Note: the PDK is modified. The flow below ran on ASAP7 with modified .lib files, in which the cells' delays, pin capacitances and power were randomly rescaled. The results are therefore not those of the original ASAP7. The other PDK files (.lef, .gds, wire RC) are unchanged.

===== config.mk =====
export PLATFORM = asap7
export DESIGN_NAME = fetch_unit
export DESIGN_NICKNAME = d
export VERILOG_FILES = /design/src/rtl/fetch_unit.sv
export SDC_FILE = /design/constraint.sdc
export NUM_CORES = 1
export LEC_CHECK = 0
export BUFFER_PORTS_ARGS = -buffer_cell BUFx4_ASAP7_75t_R
export CAP_MARGIN = 30
export CORE_MARGIN = 1.2
export CORE_UTILIZATION = 60
export CORNER = TC
export CTS_CLUSTER_SIZE = 25
export DETAILED_ROUTE_END_ITERATION = 12
export PLACE_DENSITY_LB_ADDON = 0.15
export RECOVER_POWER = 100
export SYNTH_ARGS = -nofsm -noshare
export SYNTH_HDL_FRONTEND = slang
export SYNTH_SLANG_ARGS = --single-unit
export TC_NLDM_LIB_FILES = /design/modified/asap7sc7p5t_AO_RVT_TT_nldm_211120.lib /design/modified/asap7sc7p5t_INVBUF_RVT_TT_nldm_220122.lib /design/modified/asap7sc7p5t_OA_RVT_TT_nldm_211120.lib /design/modified/asap7sc7p5t_SIMPLE_RVT_TT_nldm_211120.lib /design/modified/asap7sc7p5t_SEQ_RVT_TT_nldm_220123.lib

===== constraint.sdc =====
# times in ps, capacitances in fF
create_clock -name clock -period 910 [get_ports clock]
set_input_delay 182 -clock clock [delete_from_list [all_inputs] [get_ports clock]]
set_output_delay 182 -clock clock [all_outputs]
set_load 1 [all_outputs]

===== src/rtl/fetch_unit.sv =====
// Instruction fetch: owns the PC, issues in-order imem requests under a credit limit, buffers words for decode.
// Response-to-instruction_valid latency is one cycle; stall holds the head, and credits stop requests once the buffer plus in-flight reaches FIFO_DEPTH.
module fetch_unit #(
    parameter logic [31:0] RESET_PC   = 32'h0000_0000,
    parameter int          FIFO_DEPTH = 2,
    parameter logic [31:0] NOP_INSTR  = 32'h0000_0013
) (
    input  logic        clock,
    input  logic        reset_n,
    output logic        imem_req_valid,
    input  logic        imem_req_ready,
    output logic [31:0] imem_req_addr,
    input  logic        imem_resp_valid,
    input  logic [31:0] imem_resp_data,
    input  logic        redirect,
    input  logic [31:0] redirect_target,
    input  logic        stall,
    output logic [31:0] instruction,
    output logic [31:0] instruction_pc,
    output logic        instruction_valid
);
    localparam int AW = $clog2(FIFO_DEPTH);
    localparam int CW = AW + 1;
    localparam logic [CW:0] DEPTH_C = (CW + 1)'(FIFO_DEPTH);

    logic [31:0]   fetch_pc_q, fetch_pc_d;
    logic [31:0]   resp_pc_q, resp_pc_d;
    logic [CW-1:0] outstanding_q, outstanding_d;
    logic [CW-1:0] count_q, count_d;
    logic [CW-1:0] drop_q, drop_d;
    logic [AW-1:0] wr_ptr_q, wr_ptr_d;
    logic [AW-1:0] rd_ptr_q, rd_ptr_d;
    logic [31:0]   data_mem_q [FIFO_DEPTH];
    logic [31:0]   data_mem_d [FIFO_DEPTH];
    logic [31:0]   pc_mem_q   [FIFO_DEPTH];
    logic [31:0]   pc_mem_d   [FIFO_DEPTH];

    logic          credit_ok;
    logic          req_fire;
    logic          push;
    logic          pop;
    logic [31:0]   target;

    assign credit_ok      = ({1'b0, outstanding_q} + {1'b0, count_q}) < DEPTH_C;
    assign imem_req_valid = reset_n & credit_ok;
    assign imem_req_addr  = fetch_pc_q;
    assign req_fire       = imem_req_valid & imem_req_ready;
    assign target         = redirect_target & 32'hFFFF_FFFC;
    // Words still owed to a flushed stream are discarded, never buffered.
    assign push           = imem_resp_valid & ~redirect & (drop_q == '0);
    assign pop            = instruction_valid & ~stall & ~redirect;

    assign instruction_valid = (count_q != '0);
    assign instruction       = instruction_valid ? data_mem_q[rd_ptr_q] : NOP_INSTR;
    assign instruction_pc    = instruction_valid ? pc_mem_q[rd_ptr_q] : 32'h0;

    always_comb begin
        fetch_pc_d    = fetch_pc_q;
        resp_pc_d     = resp_pc_q;
        outstanding_d = outstanding_q;
        drop_d        = drop_q;

        case ({req_fire, imem_resp_valid})
            2'b10:   outstanding_d = outstanding_q + CW'(1);
            2'b01:   outstanding_d = outstanding_q - CW'(1);
            default: outstanding_d = outstanding_q;
        endcase

        if (redirect) begin
            fetch_pc_d = target;
            resp_pc_d  = target;
            drop_d     = outstanding_d;
        end else begin
            if (req_fire)
                fetch_pc_d = fetch_pc_q + 32'd4;
            if (push)
                resp_pc_d = resp_pc_q + 32'd4;
            if (imem_resp_valid && drop_q != '0)
                drop_d = drop_q - CW'(1);
        end
    end

    always_comb begin
        wr_ptr_d   = wr_ptr_q;
        rd_ptr_d   = rd_ptr_q;
        count_d    = count_q;
        data_mem_d = data_mem_q;
        pc_mem_d   = pc_mem_q;

        if (redirect) begin
            wr_ptr_d = '0;
            rd_ptr_d = '0;
            count_d  = '0;
        end else begin
            if (push) begin
                data_mem_d[wr_ptr_q] = imem_resp_data;
                pc_mem_d[wr_ptr_q]   = resp_pc_q;
                wr_ptr_d             = wr_ptr_q + AW'(1);
            end
            if (pop)
                rd_ptr_d = rd_ptr_q + AW'(1);
            if (push && !pop)
                count_d = count_q + CW'(1);
            else if (pop && !push)
                count_d = count_q - CW'(1);
        end
    end

    always_ff @(posedge clock) begin
        if (!reset_n) begin
            fetch_pc_q    <= RESET_PC;
            resp_pc_q     <= RESET_PC;
            outstanding_q <= '0;
            count_q       <= '0;
            drop_q        <= '0;
            wr_ptr_q      <= '0;
            rd_ptr_q      <= '0;
        end else begin
            fetch_pc_q    <= fetch_pc_d;
            resp_pc_q     <= resp_pc_d;
            outstanding_q <= outstanding_d;
            count_q       <= count_d;
            drop_q        <= drop_d;
            wr_ptr_q      <= wr_ptr_d;
            rd_ptr_q      <= rd_ptr_d;
        end
    end

    // Storage needs no reset: count_q gates every read.
    always_ff @(posedge clock) begin
        data_mem_q <= data_mem_d;
        pc_mem_q   <= pc_mem_d;
    end
endmodule

===== asap7_excerpts/config.mk =====
# Excerpt of asap7/config.mk
# The design's config.mk overrides what is set with ?=.
export DONT_USE_CELLS          = *x1p*_ASAP7* *xp*_ASAP7*
export DONT_USE_CELLS          += SDF* ICG*
export MIN_ROUTING_LAYER       ?= M2
export MIN_CLK_ROUTING_LAYER   ?= M4
export MAX_ROUTING_LAYER       ?= M7

===== asap7_excerpts/tech.lef =====
# Excerpt of asap7/lef/asap7_tech_1x_201209.lef
LAYER M1
  TYPE ROUTING ;
  DIRECTION VERTICAL ;
  PITCH 0.036 ;
  WIDTH 0.018 ;
END M1
LAYER M2
  TYPE ROUTING ;
  DIRECTION HORIZONTAL ;
  WIDTH 0.018 ;
  PITCH 0.045 0.036 ;
END M2
LAYER M3
  TYPE ROUTING ;
  DIRECTION VERTICAL ;
  PITCH 0.036 ;
  WIDTH 0.018 ;
END M3
LAYER M4
  TYPE ROUTING ;
  DIRECTION HORIZONTAL ;
  PITCH 0.048 ;
  WIDTH 0.024 ;
END M4
LAYER M5
  TYPE ROUTING ;
  DIRECTION VERTICAL ;
  PITCH 0.048 ;
  WIDTH 0.024 ;
END M5
LAYER M6
  TYPE ROUTING ;
  DIRECTION HORIZONTAL ;
  PITCH 0.064 ;
  WIDTH 0.032 ;
END M6
LAYER M7
  TYPE ROUTING ;
  DIRECTION VERTICAL ;
  PITCH 0.064 ;
  WIDTH 0.032 ;
  TYPE ROUTING ;
  DIRECTION VERTICAL ;
END M7
# Excerpt of asap7/lef/asap7sc7p5t_28_R_1x_220121a.lef
SITE asap7sc7p5t
  CLASS CORE ;
  SIZE 0.054 BY 0.270 ;
END asap7sc7p5t

===== asap7_excerpts/setRC.tcl =====
# Excerpt of asap7/setRC.tcl
# Resistance in kohm and capacitance in fF, per um of wire. Final timing uses extracted values instead.
set_layer_rc -layer M2 -resistance 4.62311E-02 -capacitance 1.84542E-01
set_layer_rc -layer M3 -resistance 3.63251E-02 -capacitance 1.53955E-01
set_layer_rc -layer M4 -resistance 2.03083E-02 -capacitance 1.89434E-01
set_layer_rc -layer M5 -resistance 1.93005E-02 -capacitance 1.71593E-01
set_layer_rc -layer M6 -resistance 1.18619E-02 -capacitance 1.76146E-01
set_layer_rc -layer M7 -resistance 1.25311E-02 -capacitance 1.47030E-01
set_wire_rc -signal -resistance 3.23151E-02 -capacitance 1.73323E-01
set_wire_rc -clock -resistance 5.13971E-02 -capacitance 1.44549E-01

===== asap7_excerpts/modified/cells.lib =====
/* modified .lib: these are not the original PDK's values */
/* Excerpt of the modified library that the flow read. Cells: for some kinds of gate, the type with
   the most total area after synthesis (run 1). Some cells of the worst setup path after synthesis
   (run 1) are included. Some of that path's arcs have their delay table, with only the index points
   near the path's slews and loads. Further tables are examples, with their first few index points
   only. Units and nominal conditions, the same in each file, are given once. Everything else is
   left out. */
/* /design/modified/asap7sc7p5t_AO_RVT_TT_nldm_211120.lib (modified) */
library (asap7sc7p5t_AO_RVT_TT_nldm_211120) {
  delay_model : table_lookup;
  capacitive_load_unit (1,ff);
  leakage_power_unit : "1pW";
  time_unit : "1ps";
  voltage_unit : "1V";
  input_threshold_pct_fall : 50;
  input_threshold_pct_rise : 50;
  nom_voltage : 0.7;
  output_threshold_pct_fall : 50;
  output_threshold_pct_rise : 50;
  slew_lower_threshold_pct_fall : 10;
  slew_lower_threshold_pct_rise : 10;
  slew_upper_threshold_pct_fall : 90;
  slew_upper_threshold_pct_rise : 90;
  lu_table_template (delay_template_7x7_x1) {
    variable_1 : input_net_transition;
    variable_2 : total_output_net_capacitance;
  }
  cell (AO21x1_ASAP7_75t_R) {
    area : 0.08748;
    leakage_power () {
      value : 201.413;
    }
    pin (Y) {
      direction : output;
      function : "(A1 * A2) + (B)";
      timing () {
        related_pin : "A1";
        timing_sense : positive_unate;
        timing_type : combinational;
        cell_rise (delay_template_7x7_x1) {
          index_1 ("5, 10");
          index_2 ("0.72, 1.44, 2.88");
          values ( \
            "17.3334, 20.7354, 26.9174", \
            "18.4851, 21.8855, 28.0618" \
          );
        }
      }
    }
    pin (A1) {
      direction : input;
      capacitance : 0.706152;
      rise_capacitance : 0.706152;
      fall_capacitance : 0.695298;
    }
    pin (A2) {
      direction : input;
      capacitance : 0.723925;
      rise_capacitance : 0.723925;
      fall_capacitance : 0.723405;
    }
    pin (B) {
      direction : input;
      capacitance : 0.724836;
      rise_capacitance : 0.716928;
      fall_capacitance : 0.724836;
    }
  }
}
/* /design/modified/asap7sc7p5t_INVBUF_RVT_TT_nldm_220122.lib (modified) */
library (asap7sc7p5t_INVBUF_RVT_TT_nldm_211120) {
  lu_table_template (delay_template_7x7_x1) {
    variable_1 : input_net_transition;
    variable_2 : total_output_net_capacitance;
  }
  power_lut_template (power_template_7x7_x1) {
    variable_1 : input_transition_time;
    variable_2 : total_output_net_capacitance;
  }
  cell (BUFx2_ASAP7_75t_R) {
    area : 0.0729;
    leakage_power () {
      value : 132.333;
    }
    pin (Y) {
      direction : output;
      function : "A";
      timing () {
        related_pin : "A";
        timing_sense : positive_unate;
        timing_type : combinational;
        cell_rise (delay_template_7x7_x1) {
          index_1 ("5, 10, 20, 40, 80");
          index_2 ("5.76, 11.52");
          values ( \
            "24.1528, 34.6873", \
            "25.8266, 36.2984", \
            "28.6969, 39.1663", \
            "33.7818, 44.296", \
            "40.5997, 51.1703" \
          );
        }
      }
      internal_power () {
        related_pin : "A";
        rise_power (power_template_7x7_x1) {
          index_1 ("5, 10, 20");
          index_2 ("1.44, 2.88");
          values ( \
            "0.114703, 0.120189", \
            "0.112298, 0.117328", \
            "0.10729, 0.110501" \
          );
        }
      }
    }
    pin (A) {
      direction : input;
      capacitance : 0.491537;
      rise_capacitance : 0.491537;
      fall_capacitance : 0.491492;
    }
  }
  cell (INVx1_ASAP7_75t_R) {
    area : 0.04374;
    leakage_power () {
      value : 91.0627;
    }
    pin (Y) {
      direction : output;
      function : "!A";
      timing () {
        related_pin : "A";
        timing_sense : negative_unate;
        timing_type : combinational;
        cell_rise (delay_template_7x7_x1) {
          index_1 ("5, 10, 20");
          index_2 ("0.72, 1.44");
          values ( \
            "9.32465, 13.2857", \
            "11.7441, 15.6815", \
            "15.6508, 20.6126" \
          );
        }
      }
    }
    pin (A) {
      direction : input;
      capacitance : 0.700519;
      rise_capacitance : 0.700519;
      fall_capacitance : 0.700201;
    }
  }
}
/* /design/modified/asap7sc7p5t_OA_RVT_TT_nldm_211120.lib (modified) */
library (asap7sc7p5t_OA_RVT_TT_nldm_211120) {
  lu_table_template (delay_template_7x7_x1) {
    variable_1 : input_net_transition;
    variable_2 : total_output_net_capacitance;
  }
  cell (OA211x2_ASAP7_75t_R) {
    area : 0.11664;
    leakage_power () {
      value : 158.446;
    }
    pin (Y) {
      direction : output;
      function : "(A1 * B * C) + (A2 * B * C)";
      timing () {
        related_pin : "A1";
        timing_sense : positive_unate;
        timing_type : combinational;
        cell_rise (delay_template_7x7_x1) {
          index_1 ("5, 10");
          index_2 ("1.44, 2.88, 5.76");
          values ( \
            "25.5282, 29.5909, 36.374", \
            "26.8955, 30.9633, 37.7383" \
          );
        }
      }
    }
    pin (A1) {
      direction : input;
      capacitance : 0.571068;
      rise_capacitance : 0.565254;
      fall_capacitance : 0.571068;
    }
    pin (A2) {
      direction : input;
      capacitance : 0.604782;
      rise_capacitance : 0.604482;
      fall_capacitance : 0.604782;
    }
    pin (B) {
      direction : input;
      capacitance : 0.46076;
      rise_capacitance : 0.46076;
      fall_capacitance : 0.453432;
    }
    pin (C) {
      direction : input;
      capacitance : 0.473211;
      rise_capacitance : 0.473211;
      fall_capacitance : 0.463152;
    }
  }
}
/* /design/modified/asap7sc7p5t_SIMPLE_RVT_TT_nldm_211120.lib (modified) */
library (asap7sc7p5t_SIMPLE_RVT_TT_nldm_211120) {
  lu_table_template (delay_template_7x7_x1) {
    variable_1 : input_net_transition;
    variable_2 : total_output_net_capacitance;
  }
  power_lut_template (power_template_7x7_x1) {
    variable_1 : input_transition_time;
    variable_2 : total_output_net_capacitance;
  }
  cell (AND2x2_ASAP7_75t_R) {
    area : 0.08748;
    leakage_power () {
      value : 238.16;
    }
    pin (Y) {
      direction : output;
      function : "(A * B)";
    }
    pin (A) {
      direction : input;
      capacitance : 0.565491;
      rise_capacitance : 0.565491;
      fall_capacitance : 0.550021;
    }
    pin (B) {
      direction : input;
      capacitance : 0.615797;
      rise_capacitance : 0.615449;
      fall_capacitance : 0.615797;
    }
  }
  cell (AND3x1_ASAP7_75t_R) {
    area : 0.08748;
    pin (Y) {
      direction : output;
      function : "(A * B * C)";
      timing () {
        related_pin : "B";
        timing_sense : positive_unate;
        timing_type : combinational;
        cell_rise (delay_template_7x7_x1) {
          index_1 ("10, 20, 40, 80");
          index_2 ("0.72, 1.44");
          values ( \
            "25.7871, 29.7879", \
            "28.2072, 32.1852", \
            "32.3737, 36.488", \
            "38.6194, 42.7613" \
          );
        }
      }
    }
    pin (A) {
      direction : input;
      capacitance : 0.690013;
      rise_capacitance : 0.689249;
      fall_capacitance : 0.690013;
    }
    pin (B) {
      direction : input;
      capacitance : 0.647028;
      rise_capacitance : 0.647028;
      fall_capacitance : 0.633088;
    }
    pin (C) {
      direction : input;
      capacitance : 0.646179;
      rise_capacitance : 0.646179;
      fall_capacitance : 0.630954;
    }
  }
  cell (NAND2x1_ASAP7_75t_R) {
    area : 0.08748;
    leakage_power () {
      value : 85.7614;
    }
    pin (Y) {
      direction : output;
      function : "(!A) + (!B)";
      timing () {
        related_pin : "A";
        timing_sense : negative_unate;
        timing_type : combinational;
        cell_rise (delay_template_7x7_x1) {
          index_1 ("5, 10, 20");
          index_2 ("0.72, 1.44, 2.88");
          values ( \
            "13.1789, 16.9435, 24.286", \
            "15.3575, 19.2456, 26.5636", \
            "20.0034, 23.8182, 31.2269" \
          );
        }
      }
      internal_power () {
        related_pin : "B";
        rise_power (power_template_7x7_x1) {
          index_1 ("5, 10");
          index_2 ("0.72, 1.44");
          values ( \
            "0.158994, 0.165319", \
            "0.152739, 0.157694" \
          );
        }
      }
    }
    pin (A) {
      direction : input;
      capacitance : 0.990183;
      rise_capacitance : 0.990183;
      fall_capacitance : 0.953971;
    }
    pin (B) {
      direction : input;
      capacitance : 0.990331;
      rise_capacitance : 0.988843;
      fall_capacitance : 0.990331;
    }
  }
  cell (NOR2x1_ASAP7_75t_R) {
    area : 0.08748;
    leakage_power () {
      value : 90.2691;
    }
    pin (Y) {
      direction : output;
      function : "(!A * !B)";
      timing () {
        related_pin : "A";
        timing_sense : negative_unate;
        timing_type : combinational;
        cell_rise (delay_template_7x7_x1) {
          index_1 ("5, 10, 20");
          index_2 ("0.72, 1.44, 2.88");
          values ( \
            "7.88173, 10.2644, 14.9582", \
            "9.15863, 11.5601, 16.2783", \
            "11.186, 13.8582, 18.6017" \
          );
        }
      }
    }
    pin (A) {
      direction : input;
      capacitance : 1.06144;
      rise_capacitance : 1.02157;
      fall_capacitance : 1.06144;
    }
    pin (B) {
      direction : input;
      capacitance : 1.07821;
      rise_capacitance : 1.07821;
      fall_capacitance : 1.07559;
    }
  }
  cell (OR4x1_ASAP7_75t_R) {
    area : 0.10206;
    leakage_power () {
      value : 130.576;
    }
    pin (Y) {
      direction : output;
      function : "(A) + (B) + (C) + (D)";
      timing () {
        related_pin : "A";
        timing_sense : positive_unate;
        timing_type : combinational;
        cell_rise (delay_template_7x7_x1) {
          index_1 ("5, 10");
          index_2 ("0.72, 1.44, 2.88");
          values ( \
            "18.8951, 23.1871, 31.3393", \
            "21.268, 25.5396, 33.6994" \
          );
        }
      }
    }
    pin (A) {
      direction : input;
      capacitance : 0.602137;
      rise_capacitance : 0.602137;
      fall_capacitance : 0.598423;
    }
    pin (B) {
      direction : input;
      capacitance : 0.557374;
      rise_capacitance : 0.546485;
      fall_capacitance : 0.557374;
    }
    pin (C) {
      direction : input;
      capacitance : 0.553255;
      rise_capacitance : 0.542399;
      fall_capacitance : 0.553255;
    }
    pin (D) {
      direction : input;
      capacitance : 0.572904;
      rise_capacitance : 0.56034;
      fall_capacitance : 0.572904;
    }
  }
  cell (TIELOx1_ASAP7_75t_R) {
    area : 0.04374;
    leakage_power () {
      value : 2.00326;
    }
    pin (L) {
      direction : output;
      function : "0";
    }
  }
  cell (XNOR2x2_ASAP7_75t_R) {
    area : 0.16038;
    leakage_power () {
      value : 333.517;
    }
    pin (Y) {
      direction : output;
      function : "(A * B) + (!A * !B)";
      timing () {
        related_pin : "A";
        timing_sense : positive_unate;
        timing_type : combinational;
        when : "B";
        cell_rise (delay_template_7x7_x1) {
          index_1 ("5, 10, 20");
          index_2 ("1.44, 2.88");
          values ( \
            "20.1097, 23.5035", \
            "21.17, 24.5633", \
            "23.2345, 26.6166" \
          );
        }
      }
    }
    pin (A) {
      direction : input;
      capacitance : 0.894843;
      rise_capacitance : 0.890922;
      fall_capacitance : 0.894843;
    }
    pin (B) {
      direction : input;
      capacitance : 0.86512;
      rise_capacitance : 0.86512;
      fall_capacitance : 0.768908;
    }
  }
}
/* /design/modified/asap7sc7p5t_SEQ_RVT_TT_nldm_220123.lib (modified) */
library (asap7sc7p5t_SEQ_RVT_TT_nldm_220123) {
  lu_table_template (delay_template_7x7) {
    variable_1 : input_net_transition;
    variable_2 : total_output_net_capacitance;
  }
  power_lut_template (passive_power_template_7x1) {
    variable_1 : input_transition_time;
  }
  cell (DFFHQNx1_ASAP7_75t_R) {
    area : 0.2916;
    leakage_power () {
      value : 266.495;
    }
    pin (QN) {
      direction : output;
      function : "IQN";
      timing () {
        related_pin : "CLK";
        timing_sense : non_unate;
        timing_type : rising_edge;
        cell_rise (delay_template_7x7) {
          index_1 ("5, 10, 20");
          index_2 ("0.72, 1.44, 2.88");
          values ( \
            "72.2038, 79.7081, 91.9301", \
            "74.8614, 82.3741, 94.5988", \
            "79.8792, 87.3941, 99.6174" \
          );
        }
      }
    }
    pin (CLK) {
      direction : input;
      capacitance : 0.541199;
      rise_capacitance : 0.540892;
      fall_capacitance : 0.541199;
      internal_power () {
        when : "(!D * !QN)";
        fall_power (passive_power_template_7x1) {
          index_1 ("5, 10");
          values ( \
            "0.665651, 0.66167" \
          );
        }
      }
    }
    pin (D) {
      direction : input;
      capacitance : 0.637057;
      rise_capacitance : 0.637057;
      fall_capacitance : 0.633505;
    }
    ff (IQN,IQNN) {
      clocked_on : "CLK";
      next_state : "!D";
    }
  }
}

The following results are with the modified .lib, not the original.
# == Cells and area after synthesis (run 1), for the excerpt's cell types ==
# synth_cells_by_type
cell_type,n,total_area_um2
DFFHQNx1,192,55.987
NAND2x1,113,9.885
BUFx2,109,7.946
AO21x1,86,7.523
OA211x2,60,6.998
NOR2x1,69,6.036
AND2x2,62,5.424
INVx1,102,4.461
AND3x1,47,4.112
OR4x1,39,3.980
XNOR2x2,12,1.925
TIELOx1,1,0.044
other types (21),254,28.781
all cells,1146,143.103

# == Cell delays on the worst setup path before layout (run 1) ==
# OpenSTA, ideal clock, no wires.
# synth_path_start
path_kind,input port to output port
input_arrival_ps,182.0
# synth_path_arcs
cell_type,pins,edge_in_out,input_transition_ps,fanout,load_cap_fF,arc_delay_ps
BUFx2,A to Y,rise to rise,0.0,10,6.69,24.2
BUFx2,A to Y,rise to rise,29.9,10,6.22,32.1
BUFx2,A to Y,rise to rise,28.3,10,6.36,31.9
AND3x1,B to Y,rise to rise,28.9,1,1.00,31.6
# synth_capture
t_arrival_ps,301.8
t_required_ps,728.0
path_slack_ps,426.2

The following results are with the modified .lib, not the original.
==> flow_metrics.env, run 1 <==
export IMPL_tritoncts="done"
export IMPL_drive_gt1_frac=0.3462
export IMPL_ant_nets=0
export IMPL_synthFlopType="DFFHQNx1"
export IMPL_peakVddDrop_v=0.001934
export IMPL_coreArea_sq_um=232.7
export IMPL_finalSetupViolCount=0
export IMPL_yosysSeqAreaShare=0.3912
export IMPL_start_util=0.6150
export IMPL_grt_pass1_wl_microns=4601
export IMPL_placed_area_sq_um=155.7
export IMPL_endpoint_kind="output port"
export IMPL_m3_length_microns=1378
export IMPL_async_flop_share=0
export IMPL_max_freq_mhz=1470
export IMPL_syn_avg_cell_area_sq_um=0.1249
export IMPL_ys_seq_elements=192
export IMPL_clockBufferDepth=2
export IMPL_hold_viol=0
export IMPL_crit_path_start="rd_ptr_q"
export IMPL_r2r_start="drop_q[1]"
export IMPL_grt_max_degree=74
export IMPL_drc_errors=0
export IMPL_m2Wirelength_microns=1149
export IMPL_worstSetupPathType="reg -> out"
export IMPL_ys_types=33
export IMPL_ff2ff_setup_slack_ps=376
export IMPL_crit_slowest_cell="DFFHQNx3"
export IMPL_slew_viol_final=0
export IMPL_p_per_area_nw_per_um2=4957
export IMPL_io_buffers=161
export IMPL_cts_hold_buf=0
export IMPL_cap_violations=0
export IMPL_postSynthCellCount=1146
export IMPL_dp_hpwl_microns=2031
export IMPL_max_stage_delay_ps=208
export IMPL_placementRows=56
export IMPL_via_per_inst=7.668
export IMPL_num_fill_cells=1270
export IMPL_post_place_ws_ps=326.7
export IMPL_status="finished clean"
export IMPL_fin_ws_ps=229.7
export IMPL_fin_nets=1297
export IMPL_route_detailed_wl_per_inst_microns=2.161
export IMPL_timing_final_crit_share=0.7476
export IMPL_dr_total_vias=10360
export IMPL_overflow=0
export IMPL_post_cts_setup_buffer_count=0
export IMPL_critPathCapture="instruction_pc[18]"
export IMPL_areaGrowthSynthToFinish_pct=12.89
export IMPL_m4_length_microns=288
export IMPL_netlist_area_sq_um=143.1
export IMPL_die_w_microns=17.84
export IMPL_total_power_mw=0.8008
export IMPL_cp_max_fo=54
export IMPL_r2r_end="data_mem_q[25]"
export IMPL_worstPathRequired_ps=728
export IMPL_cts_sinks=192
export IMPL_cp_cell_sequence="BUFx2 > NAND2x1 > OA211x2 > BUFx4"
export IMPL_tns_ps=0
export IMPL_grt_pass1_vias=9319
export IMPL_htreeDepth=4
export IMPL_ff2ff_path_depth=7
export IMPL_stdcell_area_sq_um=161.5
export IMPL_clock_latency_ps=78
export IMPL_yosysWarnings=1
export IMPL_gp_congestion=0.5572
export IMPL_grt_usage=0.1087
export IMPL_ctsResizeCount=0
export IMPL_cts_root_buffer_cell="BUFx4"
export IMPL_start_kind="flip-flop"
export IMPL_post_route_min_period_ps=680.3
export IMPL_leakagePower_nw=178.6
export IMPL_drt_pre_antenna_iters=4
export IMPL_finClkSkew_ps=6.285
export IMPL_rsz0062_at_grt="no"
export IMPL_die_h_microns=17.84
export IMPL_crit_arrival_ps=498
export IMPL_die_area_sq_um=318.4
export IMPL_drt_iter0_drc=241
export IMPL_relSlewSlack=0.1442
export IMPL_cts_made_buffers=17
export IMPL_wirelength_microns=2919
export IMPL_clkSlewWorstSetupHoldPaths_ps=18
export IMPL_antennaDiodeCount=0
export IMPL_worst_pin_slew_ps=273.9
export IMPL_min_path_type="reg -> reg"
export IMPL_io_pin_count=168
worst max-delay path: cells and delay by family, from the launching register on:
kind / cells / cell delay [ps]
AND/OR/NAND/NOR: 1 / 44
buffers and inverters: 2 / 124
AO/OA/AOI/OAI: 1 / 31
flip-flops: 1 / 208
synth_stat cells, types with 7 or more instances:
master    number  area share
NOR2x1        69       0.042
AO32x1        32       0.026
OAI21x1       23       0.019
BUFx2        109       0.056
OR2x2         13      0.0079
OR5x1         10      0.0082
AND2x2        62       0.038
OR3x1         35       0.021
INVx1        102       0.031
AOI21x1       34       0.028
OR4x1         39       0.028
XOR2x2         8      0.0090
AND3x1        47       0.029
DFFHQNx1     192        0.39
OA211x2       60       0.049
NAND2x1      113       0.069
AO22x1         7      0.0064
OA21x2        65       0.046
XNOR2x2       12       0.013
AO21x1        86       0.053
through the flow:
step	util	instances	hold slack, ps
floorplan	-	1149	79.79
global placement	0.6691	1320	81.53
detailed placement	0.6691	1320	82.06
CTS	0.6956	1351	82.02
global route	0.6942	1351	84.14
finish	0.6942	1351	81.23
worst min path at each step:
| stage | startpoint | endpoint | slack, ps | cells past startpoint |
|---|---|---|---|---|
| 6_report | pc_mem_q[35] | pc_mem_q[35] | 81 | 1 |
| 5_1_grt | pc_mem_q[48] | pc_mem_q[48] | 84 | 1 |
| 4_1_cts | pc_mem_q[52] | pc_mem_q[52] | 82 | 1 |
| 3_5_place_dp | pc_mem_q[35] | pc_mem_q[35] | 82 | 1 |
| 3_3_place_gp | pc_mem_q[52] | pc_mem_q[52] | 82 | 1 |
| 2_1_floorplan | pc_mem_q[38] | pc_mem_q[38] | 80 | 1 |
sequential cells by signal, summed over array words and instances, names as in the netlist:
name,count
count_q,2
data_mem_q,64
drop_q,2
imem_req_addr,30
outstanding_q,2
pc_mem_q,60
rd_ptr_q,1
resp_pc_q,30
wr_ptr_q,1
cell usage in the layout, fill, tap and decap left out, types with 13 or more instances in the layout:
| cell | count |
|---|---|
| AO21x1 | 86 |
| OR4x1 | 39 |
| OR2x2 | 13 |
| OAI21x1 | 23 |
| NAND2x1 | 113 |
| BUFx10 | 16 |
| INVx1 | 102 |
| OA21x2 | 65 |
| AO32x1 | 32 |
| AND2x2 | 62 |
| NOR2x1 | 69 |
| AND3x1 | 47 |
| OA211x2 | 60 |
| BUFx4 | 160 |
| OR3x1 | 35 |
| AOI21x1 | 34 |
| DFFHQNx1 | 190 |
layout make-up:
cell class                      instances  area (sq um)  share of cell area
Clock inverter                         13         2.654             0.01643
Clock buffer                           18         3.514             0.02175
Multi-Input combinational cell        739         74.34              0.4602
Tap cell                              112         3.266             0.02022
Inverter                              102         4.461             0.02762
Tie cell                                4        0.1750            0.001083
Timing Repair Buffer                  171         17.10              0.1059
Sequential cell                       192         56.03              0.3468
where the power goes:
part | switching, mW | total (mW) | internal, mW
combinational | 0.0851 | 0.168 | 0.0826
sequential | 0.0447 | 0.458 | 0.413
clock | 0.113 | 0.175 | 0.0628
total | 0.242 | 0.801 | 0.558
per-layer routing:
layer | track usage | share of wire | up-vias
M1 | - | - | 4067
M2 | 0.2637 | 0.39 | 5517
M3 | 0.2107 | 0.47 | 644
M4 | 0.02791 | 0.099 | 131
M5 | 0.02952 | 0.035 | 0
M6 | 0 | 0 | 0
M7 | 0 | 0 | -
cell families after synthesis:
family	Yosys count	share of synthesized area
flip-flops	192	0.3912
AO/OA/AOI/OAI	320	0.2431
buffers and inverters	214	0.08895
XOR/XNOR	20	0.02241
other	1	0.0003057
AND/OR/NAND/NOR	399	0.2540
No activity file was read; power rests on OpenSTA's default activity.
==> run 2: changes to the inputs <==
--- a/config.mk
+++ b/config.mk
@@ -8,7 +8,7 @@
 export BUFFER_PORTS_ARGS = -buffer_cell BUFx4_ASAP7_75t_R
 export CAP_MARGIN = 30
 export CORE_MARGIN = 1.2
-export CORE_UTILIZATION = 60
+export CORE_UTILIZATION = 58
 export CORNER = TC
 export CTS_CLUSTER_SIZE = 25
 export DETAILED_ROUTE_END_ITERATION = 12
==> constraint.sdc (replaced) <==
# times in ps, capacitances in fF
create_clock -name clock -period 630 [get_ports clock]
set_input_delay 126 -clock clock [delete_from_list [all_inputs] [get_ports clock]]
set_output_delay 126 -clock clock [all_outputs]
set_load 1 [all_outputs]
The following results are with the modified .lib, not the original.
==> run 2 against run 1 <==
Compared with the run above: sequential power up 44%; via count down 1.0%; register-to-register slack worse by 270 ps; count of clock-buffer cells in the layout unchanged; critical endpoint is now instruction[8]; largest cell class unchanged; highest routed layer unchanged.
==> flow_metrics.env, run 2 (synthesized netlist as in run 1, its figures left out) <==
export IMPL_worstSetupPathType="reg -> out"
export IMPL_tns_ps=0
export IMPL_slew_viol_final=0
export IMPL_worst_pin_slew_ps=229.2
export IMPL_cts_made_buffers=17
export IMPL_drc_errors=0
export IMPL_num_fill_cells=1362
export IMPL_cts_sinks=192
export IMPL_die_w_microns=18.11
export IMPL_ctsResizeCount=0
export IMPL_coreArea_sq_um=241.0
export IMPL_r2r_end="resp_pc_q[31]"
export IMPL_finalSetupViolCount=0
export IMPL_leakagePower_nw=180.7
export IMPL_antennaDiodeCount=0
export IMPL_max_freq_mhz=1791
export IMPL_die_h_microns=18.11
export IMPL_start_util=0.5938
export IMPL_dr_total_vias=10250
export IMPL_route_detailed_wl_per_inst_microns=2.106
export IMPL_rsz0062_at_grt="no"
export IMPL_areaGrowthSynthToFinish_pct=13.82
export IMPL_crit_arrival_ps=432
export IMPL_worstPathRequired_ps=504
export IMPL_drive_gt1_frac=0.3499
export IMPL_htreeDepth=4
export IMPL_cts_root_buffer_cell="BUFx4"
export IMPL_ff2ff_path_depth=5
export IMPL_cp_max_fo=63
export IMPL_cts_hold_buf=0
export IMPL_clkSlewWorstSetupHoldPaths_ps=20
export IMPL_io_buffers=161
export IMPL_fin_ws_ps=71.53
export IMPL_post_place_ws_ps=114.1
export IMPL_die_area_sq_um=327.9
export IMPL_min_path_cells=2
export IMPL_gp_congestion=0.5639
export IMPL_drt_iter0_drc=224
export IMPL_top_register="data_mem_q"
export IMPL_dp_hpwl_microns=2005
export IMPL_via_per_inst=7.539
export IMPL_p_per_area_nw_per_um2=7194
export IMPL_cap_violations=0
export IMPL_top_regs="data_mem_q x64, pc_mem_q x60"
export IMPL_io_pin_count=168
export IMPL_hold_end="data_mem_q[57]"
export IMPL_overflow=0
export IMPL_grt_pass1_vias=9198
export IMPL_post_route_min_period_ps=558.5
export IMPL_min_path_type="in -> reg"
export IMPL_post_cts_setup_buffer_count=0
export IMPL_grt_usage=0.1047
export IMPL_hold_viol=0
export IMPL_clock_latency_ps=77
export IMPL_largest_reg_flops=64
export IMPL_grt_pass1_wl_microns=4505
export IMPL_fin_nets=1303
export IMPL_clockBufferDepth=2
export IMPL_grt_max_degree=92
export IMPL_endpoint_kind="output port"
export IMPL_relSlewSlack=0.2838
export IMPL_placementRows=57
export IMPL_worstHoldStart="imem_resp_data[25]"
export IMPL_r2r_start="resp_pc_q[3]"
export IMPL_wirelength_microns=2864
export IMPL_timing_final_crit_share=0.8865
export IMPL_final_common_cell="DFFHQNx1"
export IMPL_ff2ff_setup_slack_ps=111
export IMPL_ant_nets=0
export IMPL_start_kind="flip-flop"
export IMPL_status="finished clean"
export IMPL_drt_pre_antenna_iters=4
export IMPL_tritoncts="done"
export IMPL_peakVddDrop_v=0.002804
export IMPL_finClkSkew_ps=5.930
export IMPL_final_cell_mix="DFFHQNx1 (190), BUFx4 (161), NAND2x1 (113)"
## run 2: worst max-delay path, stage by stage, from the launching register on
cell	delay [ps]
DFFHQNx1	138
NAND2x1	21
BUFx2	85
OA211x2	78
BUFx4	26
## run 2: layer usage
| layer | vias to the layer above | routed length [microns] | track usage |
|---|---|---|---|
| M1 | 4080 | - | - |
| M2 | 5486 | 1147 | 0.2519 |
| M3 | 594 | 1341 | 0.2048 |
| M4 | 93 | 290 | 0.02834 |
| M5 | 0 | 84 | 0.02649 |
| M6 | 0 | 0 | 0 |
| M7 | - | 0 | 0 |
## run 2: final cells by class
cell class / instances / area, sq um / area share
clock inverters: 14 / 3.018 / 0.01853
well taps: 114 / 3.324 / 0.02041
repair buffers: 177 / 17.71 / 0.1088
tie cells: 4 / 0.1750 / 0.001074
flip-flops and latches: 192 / 56.03 / 0.3440
multi-input cells: 739 / 74.34 / 0.4565
clock buffers: 18 / 3.805 / 0.02336
inverters: 102 / 4.461 / 0.02739
## run 2: where the power goes
| part | switching [mW] | internal [mW] | total (mW) | leakage [nW] |
|---|---|---|---|---|
| Sequential | 0.0637 | 0.596 | 0.660 | 50.9 |
| Clock | 0.169 | 0.101 | 0.269 | 9.45 |
| Combinational | 0.123 | 0.119 | 0.242 | 120 |
## run 2: how the worst max path moves through the flow
stage	startpoint	endpoint	slack, ps	cells past startpoint
after floorplan	imem_req_addr[6]	imem_req_addr[27]	198	6
after global placement	resp_pc_q[3]	resp_pc_q[31]	118	5
after detailed placement	resp_pc_q[3]	resp_pc_q[31]	114	5
after CTS	count_q[1]	instruction_pc[21]	105	4
after global routing	count_q[1]	instruction_pc[2]	54	4
final	count_q[1]	instruction[8]	72	4
## run 2: per-stage QoR
step	total power, mW	instances	hold slack [ps]	utilization	area, sq um
final	1.172	1360	67.67	0.6758	162.9
after global routing	1.204	1360	62.99	0.6758	162.9
after CTS	1.176	1360	66.58	0.6768	163.1
after detailed placement	0.9177	1328	81.95	0.6485	156.3
after global placement	0.9142	1328	81.36	0.6485	156.3
after floorplan	0.8762	1149	79.79	-	143.2
==> run 3: changes to the inputs <==
--- a/config.mk
+++ b/config.mk
@@ -7,8 +7,10 @@
 export LEC_CHECK = 0
 export BUFFER_PORTS_ARGS = -buffer_cell BUFx4_ASAP7_75t_R
 export CAP_MARGIN = 30
+export CELL_PAD_IN_SITES_DETAIL_PLACEMENT = 0
+export CELL_PAD_IN_SITES_GLOBAL_PLACEMENT = 1
 export CORE_MARGIN = 1.2
-export CORE_UTILIZATION = 58
+export CORE_UTILIZATION = 45
 export CORNER = TC
 export CTS_CLUSTER_SIZE = 25
 export DETAILED_ROUTE_END_ITERATION = 12
The following results are with the modified .lib, not the original.
==> run 3 against run 2 <==
Compared with the run above: combinational power hardly changed; flip-flop and latch count unchanged; total power down 1.6%; sequential share of layout area increased by 0.17 points; sequential power hardly changed; count of clock-buffer cells in the layout up 4; die area grew 25%; worst hold slack better by 1.4 ps.
==> flow_metrics.env, run 3 (synthesized netlist as in run 1, its figures left out) <==
export IMPL_r2r_start="imem_req_addr[10]"
export IMPL_antennaDiodeCount=0
export IMPL_die_h_microns=20.23
export IMPL_finalSetupViolCount=0
export IMPL_stdcell_area_sq_um=162.1
export IMPL_worstSetupPathType="reg -> out"
export IMPL_drt_iter0_drc=217
export IMPL_slew_viol_final=0
export IMPL_finClkSkew_ps=6.277
export IMPL_final_common_cell="DFFHQNx1"
export IMPL_fin_ws_ps=68.50
export IMPL_worstPathRequired_ps=504
export IMPL_io_pin_count=168
export IMPL_endpoint_kind="output port"
export IMPL_clock_latency_ps=77
export IMPL_gp_congestion=0.5564
export IMPL_max_freq_mhz=1781
export IMPL_tritoncts="done"
export IMPL_top_register="data_mem_q"
export IMPL_crit_path_start="count_q[0]"
export IMPL_final_cell_mix="DFFHQNx1 (190), BUFx4 (161), NAND2x1 (113)"
export IMPL_post_place_ws_ps=122.7
export IMPL_crit_arrival_ps=436
export IMPL_cts_root_buffer_cell="BUFx4"
export IMPL_drt_pre_antenna_iters=3
export IMPL_leakagePower_nw=179.7
export IMPL_grt_pass1_wl_microns=4752
export IMPL_worstHoldStart="imem_resp_data[26]"
export IMPL_min_path_type="in -> reg"
export IMPL_areaGrowthSynthToFinish_pct=13.25
export IMPL_clockBufferDepth=2
export IMPL_cts_made_buffers=17
export IMPL_fin_nets=1306
export IMPL_io_buffers=161
export IMPL_wirelength_microns=3076
export IMPL_htreeDepth=4
export IMPL_cap_violations=0
export IMPL_placed_area_sq_um=157.1
export IMPL_total_power_mw=1.153
export IMPL_status="finished clean"
export IMPL_cts_hold_buf=0
export IMPL_via_per_inst=7.312
export IMPL_ctsResizeCount=0
export IMPL_dp_cells=1347
export IMPL_start_kind="flip-flop"
export IMPL_placementRows=65
export IMPL_tns_ps=0
export IMPL_finalNonFillerCells=1377
export IMPL_die_w_microns=20.23
export IMPL_dr_total_vias=10070
export IMPL_grt_pass1_vias=9270
export IMPL_coreArea_sq_um=311.8
export IMPL_cts_sinks=192
export IMPL_top_regs="data_mem_q x64, pc_mem_q x60"
export IMPL_largest_reg_flops=64
export IMPL_timing_final_crit_share=0.8913
export IMPL_grt_usage=0.09005
export IMPL_overflow=0
export IMPL_p_per_area_nw_per_um2=7117
export IMPL_hold_viol=0
export IMPL_cp_max_fo=63
export IMPL_drive_gt1_frac=0.3504
export IMPL_start_util=0.4590
export IMPL_final_core_util=0.5198
export IMPL_grt_max_degree=65
export IMPL_post_cts_setup_buffer_count=0
export IMPL_clkSlewWorstSetupHoldPaths_ps=18
export IMPL_drc_errors=0
export IMPL_post_route_min_period_ps=561.5
export IMPL_dp_hpwl_microns=2159
export IMPL_ant_nets=0
export IMPL_worst_pin_slew_ps=300.0
export IMPL_route_detailed_wl_per_inst_microns=2.234
export IMPL_relSlewSlack=0.06244
export IMPL_die_area_sq_um=409.3
export IMPL_whs_ps=69.12
export IMPL_peakVddDrop_v=0.002036
export IMPL_rsz0062_at_grt="no"
==> run 3: changes by cell type in the layout (fill, tap and decap cells not counted), moves of 3 or more <==
cell,delta
CKINVDCx5p33,-3
INVx2,+3
INVx4,+3
INVx5,-3
BUFx6f,+3
==> run 3: worst max-delay path, stage by stage, from the launching register on <==
cell and delay (ps):
DFFHQNx1 134, NAND2x1 21, BUFx2 79, OA211x2 82, BUFx4 26
==> run 3: layer usage <==
metal,GRT usage,vias to the layer above,routed length [microns],share of wire
M1,-,4084,-,-
M2,0.2112,5426,1276,0.41
M3,0.1757,469,1446,0.47
M4,0.02946,90,264,0.086
M5,0.02259,0,89,0.029
M6,0,0,0,0
M7,0,-,0,0
==> run 3: worst paths after layout <==
kind,end,slack (ps),cells after the start
worst max-delay path,instruction_pc[13],69,4
worst min-delay path,data_mem_q[58],69,2
worst max register to register,imem_req_addr[25],117,5
worst min register to register,pc_mem_q[55],82,1
==> run 3: layout make-up <==
type | instances | area (sq um)
sequential | 192 | 56.03
clock inverter | 8 | 0.6124
multi-input combinational | 739 | 74.34
tap | 130 | 3.791
timing repair buffer | 180 | 17.96
clock buffer | 22 | 4.680
inverter | 102 | 4.461
fill | 1727 | 149.7
tie | 4 | 0.1750
==> run 3: report_power, final <==
part / switching, mW / internal [mW]
sequential: 0.0626 / 0.597
combinational: 0.124 / 0.119
clock: 0.143 / 0.107
total: 0.329 / 0.824
